$ cat src/rtl/edge_centroid_pkg.sv
// Shared image geometry and state encoding for the edge-centroid block.
`default_nettype none

package edge_centroid_pkg;

  localparam int IMG_WIDTH  = 640;
  localparam int IMG_HEIGHT = 480;
  localparam int ADDR_W     = 19;
  localparam int X_W        = 10;
  localparam int Y_W        = 9;

  typedef enum logic [2:0] {
    ST_IDLE   = 3'd0,
    ST_SCAN   = 3'd1,
    ST_DRAIN  = 3'd2,
    ST_DIV_X  = 3'd3,
    ST_DIV_Y  = 3'd4,
    ST_FINISH = 3'd5,
    ST_HOLD   = 3'd6
  } state_t;

endpackage

`default_nettype wire

$ cat src/rtl/edge_centroid_seq_divider.sv
// Unsigned restoring divider, one quotient bit per cycle. The start cycle
// already performs the first step, so a divide occupies DIVIDEND_W cycles.
`default_nettype none

module seq_divider #(
  parameter int DIVIDEND_W = 28,
  parameter int DIVISOR_W  = 19,
  parameter int QUOT_W     = DIVIDEND_W
) (
  input  logic                  clk,
  input  logic                  rst_n,
  input  logic                  start,
  input  logic [DIVIDEND_W-1:0] dividend,
  input  logic [DIVISOR_W-1:0]  divisor,
  output logic                  busy,
  output logic                  done,
  output logic [QUOT_W-1:0]     quotient
);

  localparam int CNT_W = $clog2(DIVIDEND_W + 1);

  logic [DIVISOR_W-1:0]  rem_q, rem_in, rem_nxt, div_q, div_in, diff;
  logic [DIVIDEND_W-1:0] quo_q, quo_in, quo_nxt;
  logic [DIVISOR_W:0]    trial;
  logic                  fits;
  logic [CNT_W-1:0]      step_cnt;

  always_comb begin
    rem_in  = start ? '0       : rem_q;
    quo_in  = start ? dividend : quo_q;
    div_in  = start ? divisor  : div_q;
    trial   = {rem_in, quo_in[DIVIDEND_W-1]};
    fits    = trial >= {1'b0, div_in};
    // When the trial fits, trial - divisor < divisor, so the low bits suffice.
    diff    = trial[DIVISOR_W-1:0] - div_in;
    rem_nxt = fits ? diff : trial[DIVISOR_W-1:0];
    quo_nxt = {quo_in[DIVIDEND_W-2:0], fits};
  end

  always_ff @(posedge clk) begin
    if (!rst_n) begin
      rem_q    <= '0;
      quo_q    <= '0;
      div_q    <= '0;
      step_cnt <= '0;
      busy     <= 1'b0;
      done     <= 1'b0;
    end else begin
      done <= 1'b0;
      if (start) begin
        rem_q    <= rem_nxt;
        quo_q    <= quo_nxt;
        div_q    <= divisor;
        step_cnt <= CNT_W'(1);
        busy     <= 1'b1;
      end else if (busy) begin
        rem_q    <= rem_nxt;
        quo_q    <= quo_nxt;
        step_cnt <= step_cnt + CNT_W'(1);
        if (step_cnt == CNT_W'(DIVIDEND_W - 1)) begin
          busy <= 1'b0;
          done <= 1'b1;
        end
      end
    end
  end

  assign quotient = quo_q[QUOT_W-1:0];

endmodule

`default_nettype wire

$ cat src/rtl/edge_centroid.sv
// Sweeps the edge BRAM once per start and reports edge count, bounding box
// and centroid of all nonzero edge pixels.
`default_nettype none

module edge_centroid
  import edge_centroid_pkg::*;
#(
  parameter int WIDTH     = IMG_WIDTH,
  parameter int HEIGHT    = IMG_HEIGHT,
  parameter int READ_LAT  = 2,
  parameter int MIN_COUNT = 1,
  parameter int SUM_W     = 28
) (
  input  logic              clk,
  input  logic              rst_n,
  input  logic              start,
  output logic              done,
  input  logic [3:0]        edge_data,
  output logic [ADDR_W-1:0] edge_memory_addr,
  output logic [ADDR_W-1:0] edge_count,
  output logic [X_W-1:0]    x_min,
  output logic [X_W-1:0]    x_max,
  output logic [Y_W-1:0]    y_min,
  output logic [Y_W-1:0]    y_max,
  output logic [X_W-1:0]    x_centroid,
  output logic [Y_W-1:0]    y_centroid,
  output logic              found
);

  localparam logic [ADDR_W-1:0] LAST_ADDR  = ADDR_W'(WIDTH * HEIGHT - 1);
  localparam logic [X_W-1:0]    X_LAST     = X_W'(WIDTH - 1);
  localparam logic [7:0]        DRAIN_LAST = 8'(READ_LAT - 1);

  state_t state, state_nxt;

  logic [ADDR_W-1:0]   addr, count, count_nxt;
  logic [X_W-1:0]      xpos, px, bx_min, bx_max, qx;
  logic [Y_W-1:0]      ypos, py, by_min, by_max;
  logic [READ_LAT-1:0] valid_pipe;
  logic [X_W-1:0]      x_pipe [READ_LAT];
  logic [Y_W-1:0]      y_pipe [READ_LAT];
  logic [SUM_W-1:0]    sum_x, sum_y, sum_x_nxt, sum_y_nxt, dividend;
  logic [7:0]          drain_cnt;
  logic                hit, scan_last, drain_last;
  logic                div_start, div_busy, div_done;
  logic [X_W-1:0]      quotient;

  assign edge_memory_addr = addr;
  assign px         = x_pipe[READ_LAT-1];
  assign py         = y_pipe[READ_LAT-1];
  assign hit        = valid_pipe[READ_LAT-1] && (edge_data != 4'd0) &&
                      (state == ST_SCAN || state == ST_DRAIN);
  assign count_nxt  = count + ADDR_W'(hit);
  assign sum_x_nxt  = sum_x + (hit ? SUM_W'(px) : '0);
  assign sum_y_nxt  = sum_y + (hit ? SUM_W'(py) : '0);
  assign scan_last  = (addr == LAST_ADDR);
  assign drain_last = (drain_cnt == DRAIN_LAST);
  // X divide launches on the final drain cycle using the not-yet-registered
  // totals, so the last in-flight pixel is included without an extra cycle.
  assign dividend   = (state == ST_DIV_X) ? sum_y : sum_x_nxt;

  seq_divider #(
    .DIVIDEND_W (SUM_W),
    .DIVISOR_W  (ADDR_W),
    .QUOT_W     (X_W)
  ) u_div (
    .clk      (clk),
    .rst_n    (rst_n),
    .start    (div_start),
    .dividend (dividend),
    .divisor  (count_nxt),
    .busy     (div_busy),
    .done     (div_done),
    .quotient (quotient)
  );

  always_ff @(posedge clk) begin
    if (!rst_n) state <= ST_IDLE;
    else        state <= state_nxt;
  end

  always_comb begin
    state_nxt = state;
    div_start = 1'b0;
    if (!start) begin
      state_nxt = ST_IDLE;
    end else begin
      case (state)
        ST_IDLE:   state_nxt = ST_SCAN;
        ST_SCAN:   if (scan_last) state_nxt = ST_DRAIN;
        ST_DRAIN: begin
          if (drain_last) begin
            if (count_nxt == '0) begin
              state_nxt = ST_FINISH;
            end else begin
              state_nxt = ST_DIV_X;
              div_start = 1'b1;
            end
          end
        end
        ST_DIV_X: begin
          if (!div_busy) begin
            state_nxt = ST_DIV_Y;
            div_start = 1'b1;
          end
        end
        ST_DIV_Y:  if (!div_busy) state_nxt = ST_FINISH;
        ST_FINISH: state_nxt = ST_HOLD;
        ST_HOLD:   state_nxt = ST_HOLD;
        default:   state_nxt = ST_IDLE;
      endcase
    end
  end

  always_ff @(posedge clk) begin
    if (!rst_n) begin
      addr <= '0; xpos <= '0; ypos <= '0; valid_pipe <= '0;
      for (int i = 0; i < READ_LAT; i++) begin
        x_pipe[i] <= '0;
        y_pipe[i] <= '0;
      end
      count <= '0; sum_x <= '0; sum_y <= '0; drain_cnt <= '0; qx <= '0;
      bx_min <= '0; bx_max <= '0; by_min <= '0; by_max <= '0;
      done <= 1'b0; edge_count <= '0; found <= 1'b0;
      x_min <= '0; x_max <= '0; y_min <= '0; y_max <= '0;
      x_centroid <= '0; y_centroid <= '0;
    end else begin
      valid_pipe[0] <= (state == ST_SCAN);
      x_pipe[0]     <= xpos;
      y_pipe[0]     <= ypos;
      for (int i = 1; i < READ_LAT; i++) begin
        valid_pipe[i] <= valid_pipe[i-1];
        x_pipe[i]     <= x_pipe[i-1];
        y_pipe[i]     <= y_pipe[i-1];
      end

      if (hit) begin
        count <= count_nxt;
        sum_x <= sum_x_nxt;
        sum_y <= sum_y_nxt;
        if (px < bx_min) bx_min <= px;
        if (px > bx_max) bx_max <= px;
        if (py < by_min) by_min <= py;
        if (py > by_max) by_max <= py;
      end

      case (state)
        ST_IDLE: begin
          addr <= '0; xpos <= '0; ypos <= '0; valid_pipe <= '0;
          count <= '0; sum_x <= '0; sum_y <= '0; drain_cnt <= '0;
          bx_min <= '1; bx_max <= '0; by_min <= '1; by_max <= '0;
        end
        ST_SCAN: begin
          if (!scan_last) begin
            addr <= addr + ADDR_W'(1);
            if (xpos == X_LAST) begin
              xpos <= '0;
              ypos <= ypos + Y_W'(1);
            end else begin
              xpos <= xpos + X_W'(1);
            end
          end
        end
        ST_DRAIN: drain_cnt <= drain_cnt + 8'd1;
        ST_DIV_X: if (div_done) qx <= quotient;
        ST_FINISH: begin
          if (start) begin
            edge_count <= count;
            if (count != '0) begin
              x_min      <= bx_min;
              x_max      <= bx_max;
              y_min      <= by_min;
              y_max      <= by_max;
              x_centroid <= qx;
              y_centroid <= quotient[Y_W-1:0];
              found      <= (count >= ADDR_W'(MIN_COUNT));
            end else begin
              x_min <= '0; x_max <= '0; y_min <= '0; y_max <= '0;
              x_centroid <= '0; y_centroid <= '0; found <= 1'b0;
            end
          end
        end
        default: ;
      endcase

      if (!start)                  done <= 1'b0;
      else if (state == ST_FINISH) done <= 1'b1;
    end
  end

endmodule

`default_nettype wire

$ cat config.mk
export PLATFORM = ihp-sg13g2
export DESIGN_NAME = edge_centroid
export DESIGN_NICKNAME = d
export VERILOG_FILES = /design/src/rtl/edge_centroid_pkg.sv /design/src/rtl/edge_centroid_seq_divider.sv /design/src/rtl/edge_centroid.sv
export SDC_FILE = /design/constraint.sdc
export NUM_CORES = 1
export LEC_CHECK = 0
export ABC_CLOCK_PERIOD_IN_PS = 3100
export CORE_MARGIN = 22
export CORE_UTILIZATION = 45
export DETAILED_ROUTE_END_ITERATION = 10
export DONT_BUFFER_PORTS = 1
export PLACE_DENSITY = 0.74
export SLEW_MARGIN = 40
export SYNTH_ARGS = -nofsm -noshare
export SYNTH_HDL_FRONTEND = slang
export SYNTH_SLANG_ARGS = --single-unit
export TNS_END_PERCENT = 10
$ cat constraint.sdc
create_clock -name clk -period 3.1 [get_ports clk]
set_clock_uncertainty 0.15 [all_clocks]
set_input_delay 0.62 -clock clk [delete_from_list [all_inputs] [get_ports clk]]
set_output_delay 0.62 -clock clk [all_outputs]
set_load 0.01 [all_outputs]
* Word level (Yosys, flattened, before mapping)
Memory sizes are Yosys's and may differ from the RTL's.
Index checks and enable logic that the tools add are counted.
** Operators by class
- $add $sub $neg :: 9
- Magnitude comparators :: 6
- Equal/unequal tests :: 16
- Muxes and demuxes :: 56
- Bitwise logic cells :: 6
- Reductions and logical operators :: 27
** Operators with widths (number)
- 19-bit 2-to-1 mux :: 6
- 28-bit 2-to-1 mux :: 4
- 10-bit 2-to-1 mux :: 11
- 9-bit 2-to-1 mux :: 11
- 19-bit one-hot mux with 2 select lines :: 1
- 28-bit by 10-bit adder with 28-bit output :: 1
- 28-bit by 9-bit adder with 28-bit output :: 1
- 20-bit by 19-bit greater-or-equal comparator with 1-bit output :: 1
- 10-bit one-hot mux with 2 select lines :: 1
- 19-bit by 1-bit adder with 19-bit output :: 1
- 19-bit by 1-bit adder with 19-bit output, second input constant :: 1
- 19-bit == test, second input constant :: 1
- 19-bit by 1-bit greater-or-equal comparator with 1-bit output, second input constant :: 1
- 19-bit zero test :: 1
- 19-bit nonzero test :: 1
- 19-bit subtractor :: 1
- 3-bit one-hot mux with 6 select lines :: 1
- 9-bit one-hot mux with 2 select lines :: 1
- 8-bit one-hot mux with 2 select lines :: 1
- 2-bit AND reduction :: 8
- 3-bit 2-to-1 mux :: 5
- 1-bit 2-to-1 mux :: 13
- 2-bit nonzero test :: 6
- 10-bit by 1-bit adder with 10-bit output, second input constant :: 1
- 26 further kinds :: 40
** Word-level totals
- Bits in registers :: 325
- Bits in writable memories :: 38
- Bits of input ports :: 7
- Output and inout bits :: 97
- Word-level logic and storage cells :: 152
- Memories kept :: 2
** Memory list
- x_pipe :: words 2, width 10, rd ports 2, clocked after memory_dff 0, wr ports 2, RTL line edge_centroid.sv:40 : logic [X_W-1:0] x_pipe [READ_LAT];
- y_pipe :: words 2, width 9, rd ports 2, clocked after memory_dff 0, wr ports 2, RTL line edge_centroid.sv:41 : logic [Y_W-1:0] y_pipe [READ_LAT];

* Longest topological paths before layout
Gate-level depths: netlist (run 1).
- Depth in word-level cells :: 14
- Mapped depth :: 23
- Mapped depth without buffers :: 13

* Hierarchy
Synthesis (run 1) repeated with hierarchy kept, for this count alone.
** Second synthesis, totals
- Cell total of the unflattened synthesis :: 2276
- Area total of the unflattened synthesis :: 36237.7 µm²
** Modules (own cells, without submodules)
- edge_centroid :: instances 1, cells each 1612, area each 26921.0 µm², sequential area each 14206.8 µm²
- seq_divider :: instances 1, cells each 664, area each 9316.7 µm², sequential area each 3576.2 µm²

* Least setup slack after synthesis (run 1)
No wires, ideal clock.
- Kind :: in2reg
- Start :: in edge_data[0]
- End :: reg u_div.rem_q[13]
- Setup time :: 120 ps
- Arrival :: 2884 ps
- Required time :: 2830 ps
- Setup slack :: -55 ps
- Stages on the path :: 20
- Buffers on the path :: 7
- Cells stage by stage :: or4_1 > buf_1 > nand3_1 > buf_4 > nand4_1 > and3_1 > buf_2 > nor2_1 > buf_4 > mux2_1 > buf_2 > nor3_1 > nand4_1 > a221oi_1 > nor4_2 > buf_8 > or2_1 > buf_8 > or4_1 > nand3_1
** On the way
- Cells in the longest elaborated chain, start to end :: 14
- Elaborated cells on any way between the ends :: 21
- Those cells by class :: add/sub (3); order compare (1); mux (12); reduce/logical (5)
** RTL lines
- start: declaration :: RTL line edge_centroid.sv:18 : input logic [3:0] edge_data,
- 4-bit nonzero test (*) :: RTL line edge_centroid.sv:51 : assign hit = valid_pipe[READ_LAT-1] && (edge_data != 4'd0) &&
- 1-bit logical AND (*) (2 in a row) :: RTL line edge_centroid.sv:51
- 19-bit by 1-bit adder with 19-bit output :: RTL line edge_centroid.sv:53 : assign count_nxt = count + ADDR_W'(hit);
- 19-bit zero test :: RTL line edge_centroid.sv:93 : if (count_nxt == '0) begin
- 1-bit 2-to-1 mux :: RTL line edge_centroid.sv:93
- 1-bit 2-to-1 mux :: RTL line edge_centroid.sv:92 : if (drain_last) begin
- 1-bit one-hot mux with 2 select lines :: RTL line edge_centroid.sv:88 : case (state)
- 1-bit 2-to-1 mux :: RTL line edge_centroid.sv:85 : if (!start) begin
- 28-bit 2-to-1 mux (tied with other cells) :: RTL line edge_centroid_seq_divider.sv:30 : quo_in = start ? dividend : quo_q;
- 19-bit subtractor / 20-bit by 19-bit greater-or-equal comparator with 1-bit output (equally long branches) :: RTL line edge_centroid_seq_divider.sv:35, edge_centroid_seq_divider.sv:33
- 19-bit 2-to-1 mux :: RTL line edge_centroid_seq_divider.sv:36 : rem_nxt = fits ? diff : trial[DIVISOR_W-1:0];
- 19-bit 2-to-1 mux :: RTL line edge_centroid_seq_divider.sv:56 : end else if (busy) begin
- 19-bit 2-to-1 mux :: RTL line edge_centroid_seq_divider.sv:50 : if (start) begin
- end signal: assignment :: RTL line edge_centroid_seq_divider.sv:51 : rem_q <= rem_nxt;
- end signal: assignment :: RTL line edge_centroid_seq_divider.sv:57 : rem_q <= rem_nxt;
- end: declaration :: RTL line edge_centroid_seq_divider.sv:22 : logic [DIVISOR_W-1:0] rem_q, rem_in, rem_nxt, div_q, div_in, diff;
Every way passes the cells marked *; elsewhere a longest branch is shown, timed or not. The select of a mux whose other input is x is not followed.
A chain may end at the register's enable or synchronous reset.

* Worst setup path after layout (run 1)
- Start :: in edge_data[0]
- End :: reg u_div.rem_q[14]
The elaborated chain is that of the path after synthesis.

==> results_dict.tcl, run 1 <==
set metrics [dict create \
    power_density_nw_per_um2 258 \
    cts_buffers 55 \
    numPortBuffers 0 \
    mostFrequentLayoutCells "tiehi, dfrbpq_1, nor2_1, buf_1, nand2_1" \
    rows 75 \
    timing.slew.headroom_pct 72.8 \
    status "finished, final reports clean" \
    setup_violations 0 \
    clock-root-buffer "buf_16" \
    ant_nets 0 \
    dpl_cell_area_sq_um 39700 \
    required_ns 3.10 \
    grt_pass1_vias 17216 \
    synth.avg_cell_area_sq_um 15.0 \
    route.detailed.drc 0 \
    netlist-cell-type-count 37 \
    clk_pin_slew_ns 0.02 \
    cts_tree "built" \
    metal3_wirelength_mm 31.3 \
    htree_levels 3 \
    fmax_ghz 0.340 \
    drt-pass1-iter-count 5 \
    clock_latency_ns 0.28 \
    ir_worst_vdd_mv 6.41 \
    metal2_length_mm 38.0 \
    wl_per_cell_um 25.4 \
    place_inst 2816 \
    grt_max_degree 54 \
    antenna_found_initial 0 \
    area.growth.synth_to_final_pct 13.8 \
    min_period_ns 2.94 \
    crit_fanout 7 \
    coreArea_sq_um 81500 \
    final_common_cell "tiehi" \
    cts.sinks 363 \
    grt_pass1_wl_mm 115 \
    cp-start-kind "input port" \
    clockBufferDepth 3 \
    synth-seq-cells 363 \
    cp-end-kind "register" \
    tightestPinTransition_ns 0.683 \
    fanout_violations 0 \
    maxCapViolCount 0 \
    drt-total-wl_mm 73.3 \
    post_synth_instance_area_sq_um 37300 \
    drt_iter0_markers 986 \
    nWellTaps 0 \
    dieArea_sq_um 110000 \
    period_share_pct 95.0 \
    die_x_um 332 \
    fp.dieH_um 332 \
    dp_hpwl_mm 56.9 \
    fin_area_sq_um 42400 \
    via_per_inst 6.09 \
    io_pins 104 \
    final_net_count 2887 \
    post_route_cells_drive_above_1_share_pct 3.89 \
    syn_inst 2481 \
    finalHoldViolations 0 \
    grt_overflow 0 \
    stdcell_count 2881 \
    slew_violations 0 \
    seq_area_frac_synth_pct 47.7 \
    arrival_ns 2.94 \
    path_class "in -> reg" \
    hp-class "reg -> reg" \
    start_util_pct 45.8 \
    power_leakage_nw 2650 \
    power_w 0.0109 \
    pre_cts_slack_ns -0.194 \
    gp_congestion 0.510 \
    via_count 17557 \
    worst_slack_ns 0.156 \
    diodes 0 \
    yosysWarnings 1 \
    wl_metal4_mm 4.03 \
    grt_use_total_pct 8.53 \
]
==> routing by layer <==
layer	part of all wire (%)	GRT usage, %	up-vias
Metal1	-	-	8990
Metal2	52	21.7	7957
Metal3	43	13.0	602
Metal4	5.5	0.411	8
Metal5	0.022	0	-
==> where the power goes <==
part	switching, W	internal (W)	total, W
Clock	0.00140	0.00272	0.00412
Sequential	0.0000254	0.00639	0.00641
Combinational	0.000274	0.000141	0.000415
==> cell usage after synthesis <==
cell type  instances  area, sq um
nand2_1          217         1570
nor2_2             4         43.5
or3_1             11          140
and3_1            12          152
a221oi_1          54          784
nor4_1            14          152
nand4_1           30          327
and4_1             6         87.1
xor2_1            49          711
tiehi              1         7.26
nor3_1           113         1030
a21oi_1          209         1900
nand3b_1          16          203
buf_2             30          272
nand2b_2           1         14.5
nand3_1          101          916
a22oi_1           52          564
nor4_2             3         65.3
and2_1            88          798
or2_1             16          145
or4_1              2         29.0
nand2_2            1         10.9
buf_4              4         58.1
nand2b_1          54          490
nor3_2             8          131
nor2_1           347         2520
inv_1             86          468
buf_1            257         1870
nor2b_1           49          445
buf_8              5          118
dfrbpq_1         363        17800
a21oi_2            4         58.1
o21ai_1          119         1080
a21o_1            23          292
mux2_1            42          762
nor2b_2            1         12.7
xnor2_1           89         1290
==> cell type report <==
cell class                 count  area, sq um
fill                        4497        39100
tie                          363         2630
inverter                      86          468
timing repair buffer         276         2140
clock buffer                  58         2630
multi-input combinational   1735        16800
sequential                   363        17800
==> through the flow <==
step	setup TNS [ns]	hold WS (ns)	utilization, %
2_1_floorplan	0	0.0940	-
3_3_place_gp	-0.267	0.0998	48.7
3_5_place_dp	-2.52	0.101	48.7
4_1_cts	0	0.101	51.9
5_1_grt	-0.0246	0.109	52.0
6_report	0	0.107	52.0
==> flip-flops by register name (all words and copies together), names as in the netlist, 18 cells and up <==
| signal | count |
|---|---|
| x_pipe | 20 |
| edge_count | 19 |
| count | 19 |
| sum_x | 28 |
| sum_y | 28 |
| y_pipe | 18 |
| u_div.quo_q | 28 |
| u_div.div_q | 19 |
| u_div.rem_q | 19 |
| edge_memory_addr | 19 |
==> what timing repair did <==
item / 4_1_cts / 5_1_grt
resized for setup: 0 / 7
hold buffers: 0 / 0
setup endpoints to repair: 0 / 19
setup buffers: 0 / 7
==> critical path, cell delays in order <==
cell and delay [ns]:
or4_1 0.27, and4_1 0.14, nand3_1 0.06, buf_4 0.11, nand3_1 0.10, buf_4 0.11, nand2_2 0.05, buf_1 0.15
a21oi_1 0.12, a21oi_2 0.12, nand4_1 0.20, a221oi_1 0.25, nor4_2 0.09, buf_8 0.10, buf_1 0.13, nor3_2 0.13
xnor2_1 0.11, a21oi_1 0.07
==> logic make-up (layout without fill, tap and decap cells) <==
logic type,count (synthesis),in the layout,synth area share (%)
AOI/OAI and AO/OA,461,461,12.5
DFF,363,363,47.7
other,1,363,0.0195
muxes,42,42,2.04
and+or+nand+nor,1094,1094,24.9
buffers and inverters,382,420,7.46
xor gates and xnor gates,138,138,5.37
==> final timing paths <==
| kind | slack (ns) | to | cells after the start | start |
|---|---|---|---|---|
| worst max-delay path | 0.16 | u_div.rem_q[14] | 18 | edge_data[0] |
| worst min register to register | 0.11 | x_pipe[0][15] | 1 | x_pipe[0][5] |
| worst max register to register | 0.19 | u_div.rem_q[14] | 16 | count[2] |
| worst min-delay path | 0.11 | x_pipe[0][15] | 1 | x_pipe[0][5] |
Note: power is estimated with default switching activity, not from simulation.
==> inputs of run 2 (changes only) <==
ABC_CLOCK_PERIOD_IN_PS = 3800   (was 3100)
PLACE_DENSITY = 0.72   (was 0.74)
clock period = 3.8 ns   (was 3.1 ns; I/O delays follow)
==> results_dict.tcl, run 2 (synthesis results as in run 1) <==
set metrics [dict create \
    clock_latency_ns 0.28 \
    hp-class "reg -> reg" \
    wl_per_cell_um 25.9 \
    crit_fanout 8 \
    hold_end "y_pipe[0][9]" \
    rsz0062_at_grt "false" \
    slew_violations 0 \
    htree_levels 3 \
    drt-total-wl_mm 72.3 \
    clk_pin_slew_ns 0.02 \
    grt_overflow 0 \
    power_frac_comb_pct 3.5 \
    hold_start "y_pipe[0][0]" \
    drt_iter0_markers 1093 \
    grt_max_degree 54 \
    cts_tree "built" \
    period_share_pct 91.3 \
    route.detailed.drc 0 \
    cpPeakStageDelay_ns 0.32 \
    setup_tns_ns 0 \
    worst_slack_ns 0.330 \
    numPortBuffers 0 \
    crit-reg2reg-capture "u_div.rem_q[8]" \
    cp_num_buf_inv 2 \
    grt_use_total_pct 8.43 \
    cp-start-kind "input port" \
    power_density_nw_per_um2 214 \
    area.growth.synth_to_final_pct 11.6 \
    regToRegStartpoint "state[1]" \
    r2r_cells 14 \
    finalHoldViolations 0 \
    fp.dieH_um 332 \
    fanout_violations 0 \
    pwr-share-clk_pct 37.8 \
    arrival_ns 3.47 \
    crit_family "simple AND/OR/NAND/NOR gates" \
    power_leakage_nw 2670 \
    ant_nets 0 \
    fill_cells 4601 \
    dieArea_sq_um 110000 \
    timing.slew.headroom_pct 73.4 \
    coreArea_sq_um 81500 \
    via_per_inst 6.14 \
    reg2reg_setup_slack_ns 0.35 \
    start_util_pct 45.8 \
    final_net_count 2800 \
    setup_violations 0 \
    fmax_ghz 0.288 \
    hold_buffers 0 \
    post_cts.repair.setup_buffers 0 \
    drt-pass1-iter-count 5 \
    grt_pass1_vias 17198 \
    post_route_cells_drive_above_1_share_pct 3.01 \
    min_path_cells 1 \
    clock-root-buffer "buf_16" \
    final_util_pct 51.1 \
    path_class "in -> reg" \
    nWellTaps 0 \
    power.internal_w 0.00752 \
    required_ns 3.80 \
    cpMaxStageDelayCell "or4_1" \
    switching_share_pct 15.5 \
    mostFrequentLayoutCells "dfrbpq_1, tiehi, nor2_1, nand2_1, a21oi_1" \
    cp-end-kind "register" \
    top_regs "sum_x x28, sum_y x28, u_div.quo_q x28" \
    diodes 0 \
    maxCapViolCount 0 \
    cts_buffers 55 \
    power_w 0.00890 \
    clockBufferDepth 3 \
    cts-resized-gates 0 \
    tightestPinTransition_ns 0.666 \
    pre_cts_slack_ns 0.0761 \
    p_sw_w 0.00138 \
    min_period_ns 3.47 \
    via_count 17145 \
    path_cells "or4_1 > nand3_1 > buf_2 > nand4_1 > and3_1 > nor2_1 > mux2_1 > nor3_1 > nand4_1 > a221oi_1 > nor4_2 > buf_1 > a221oi_1 > xnor2_1 > a21oi_1" \
    ir_worst_vdd_mv 4.12 \
    gp_congestion 0.508 \
    p_seq_share_pct 58.8 \
    cts.sinks 363 \
    rows 75 \
    status "finished, final reports clean" \
    die_x_um 332 \
    antenna_found_initial 0 \
    io_pins 104 \
    dp_hpwl_mm 56.2 \
    grt_pass1_wl_mm 114 \
]
run 2: per-stage QoR:
stage | hold slack (ns) | std cells | cell area (sq um)
floorplan | 0.0940 | 2843 | 39900
global placement | 0.101 | 2736 | 39000
detailed placement | 0.102 | 2736 | 39000
CTS | 0.110 | 2794 | 41600
global route | 0.105 | 2794 | 41600
finish | 0.107 | 2794 | 41600
run 2: worst register-to-register path, stage by stage (launching register included):
cell      delay (ns)
dfrbpq_1        0.26
xor2_1          0.34
and4_1          0.36
nand3_1         0.26
and3_1          0.20
nor2_1          0.12
mux2_1          0.27
nor3_1          0.22
nand4_1         0.22
a221oi_1        0.25
nor4_2          0.12
buf_1           0.18
a221oi_1        0.17
xnor2_1         0.14
a21oi_1         0.08
run 2: layout make-up:
cell class,count,area [sq um],share of cell area (%)
sequential,363,17800,42.7
tie,363,2630,6.33
timing repair buffer,189,1380,3.33
clock buffer,58,2630,6.32
multi-input combinational,1735,16700,40.2
inverter,86,468,1.12
run 2: power by group through the flow:
stage / Combinational (W) / Clock (W) / Sequential (W)
2_1_floorplan: 0.000255 / 0 / 0.00526
3_3_place_gp: 0.000290 / 0 / 0.00527
3_5_place_dp: 0.000297 / 0 / 0.00527
4_1_cts: 0.000299 / 0.00338 / 0.00523
5_1_grt: 0.000345 / 0.00353 / 0.00523
6_report: 0.000309 / 0.00336 / 0.00523
run 2: worst max path at each step:
stage,to,depth (start not counted),startpoint
floorplan,u_div.rem_q[13],20,edge_data[0]
global placement,u_div.rem_q[1],14,edge_data[0]
detailed placement,u_div.rem_q[8],14,edge_data[0]
CTS,u_div.rem_q[3],14,edge_data[0]
global route,u_div.rem_q[8],14,state[1]
finish,u_div.rem_q[8],15,edge_data[0]
run 2: routing by layer:
layer / routed length [um] / GRT usage (%)
Metal2: 37200 / 20.7
Metal3: 31600 / 13.4
Metal4: 3450 / 0.422
Metal5: 6 / 0
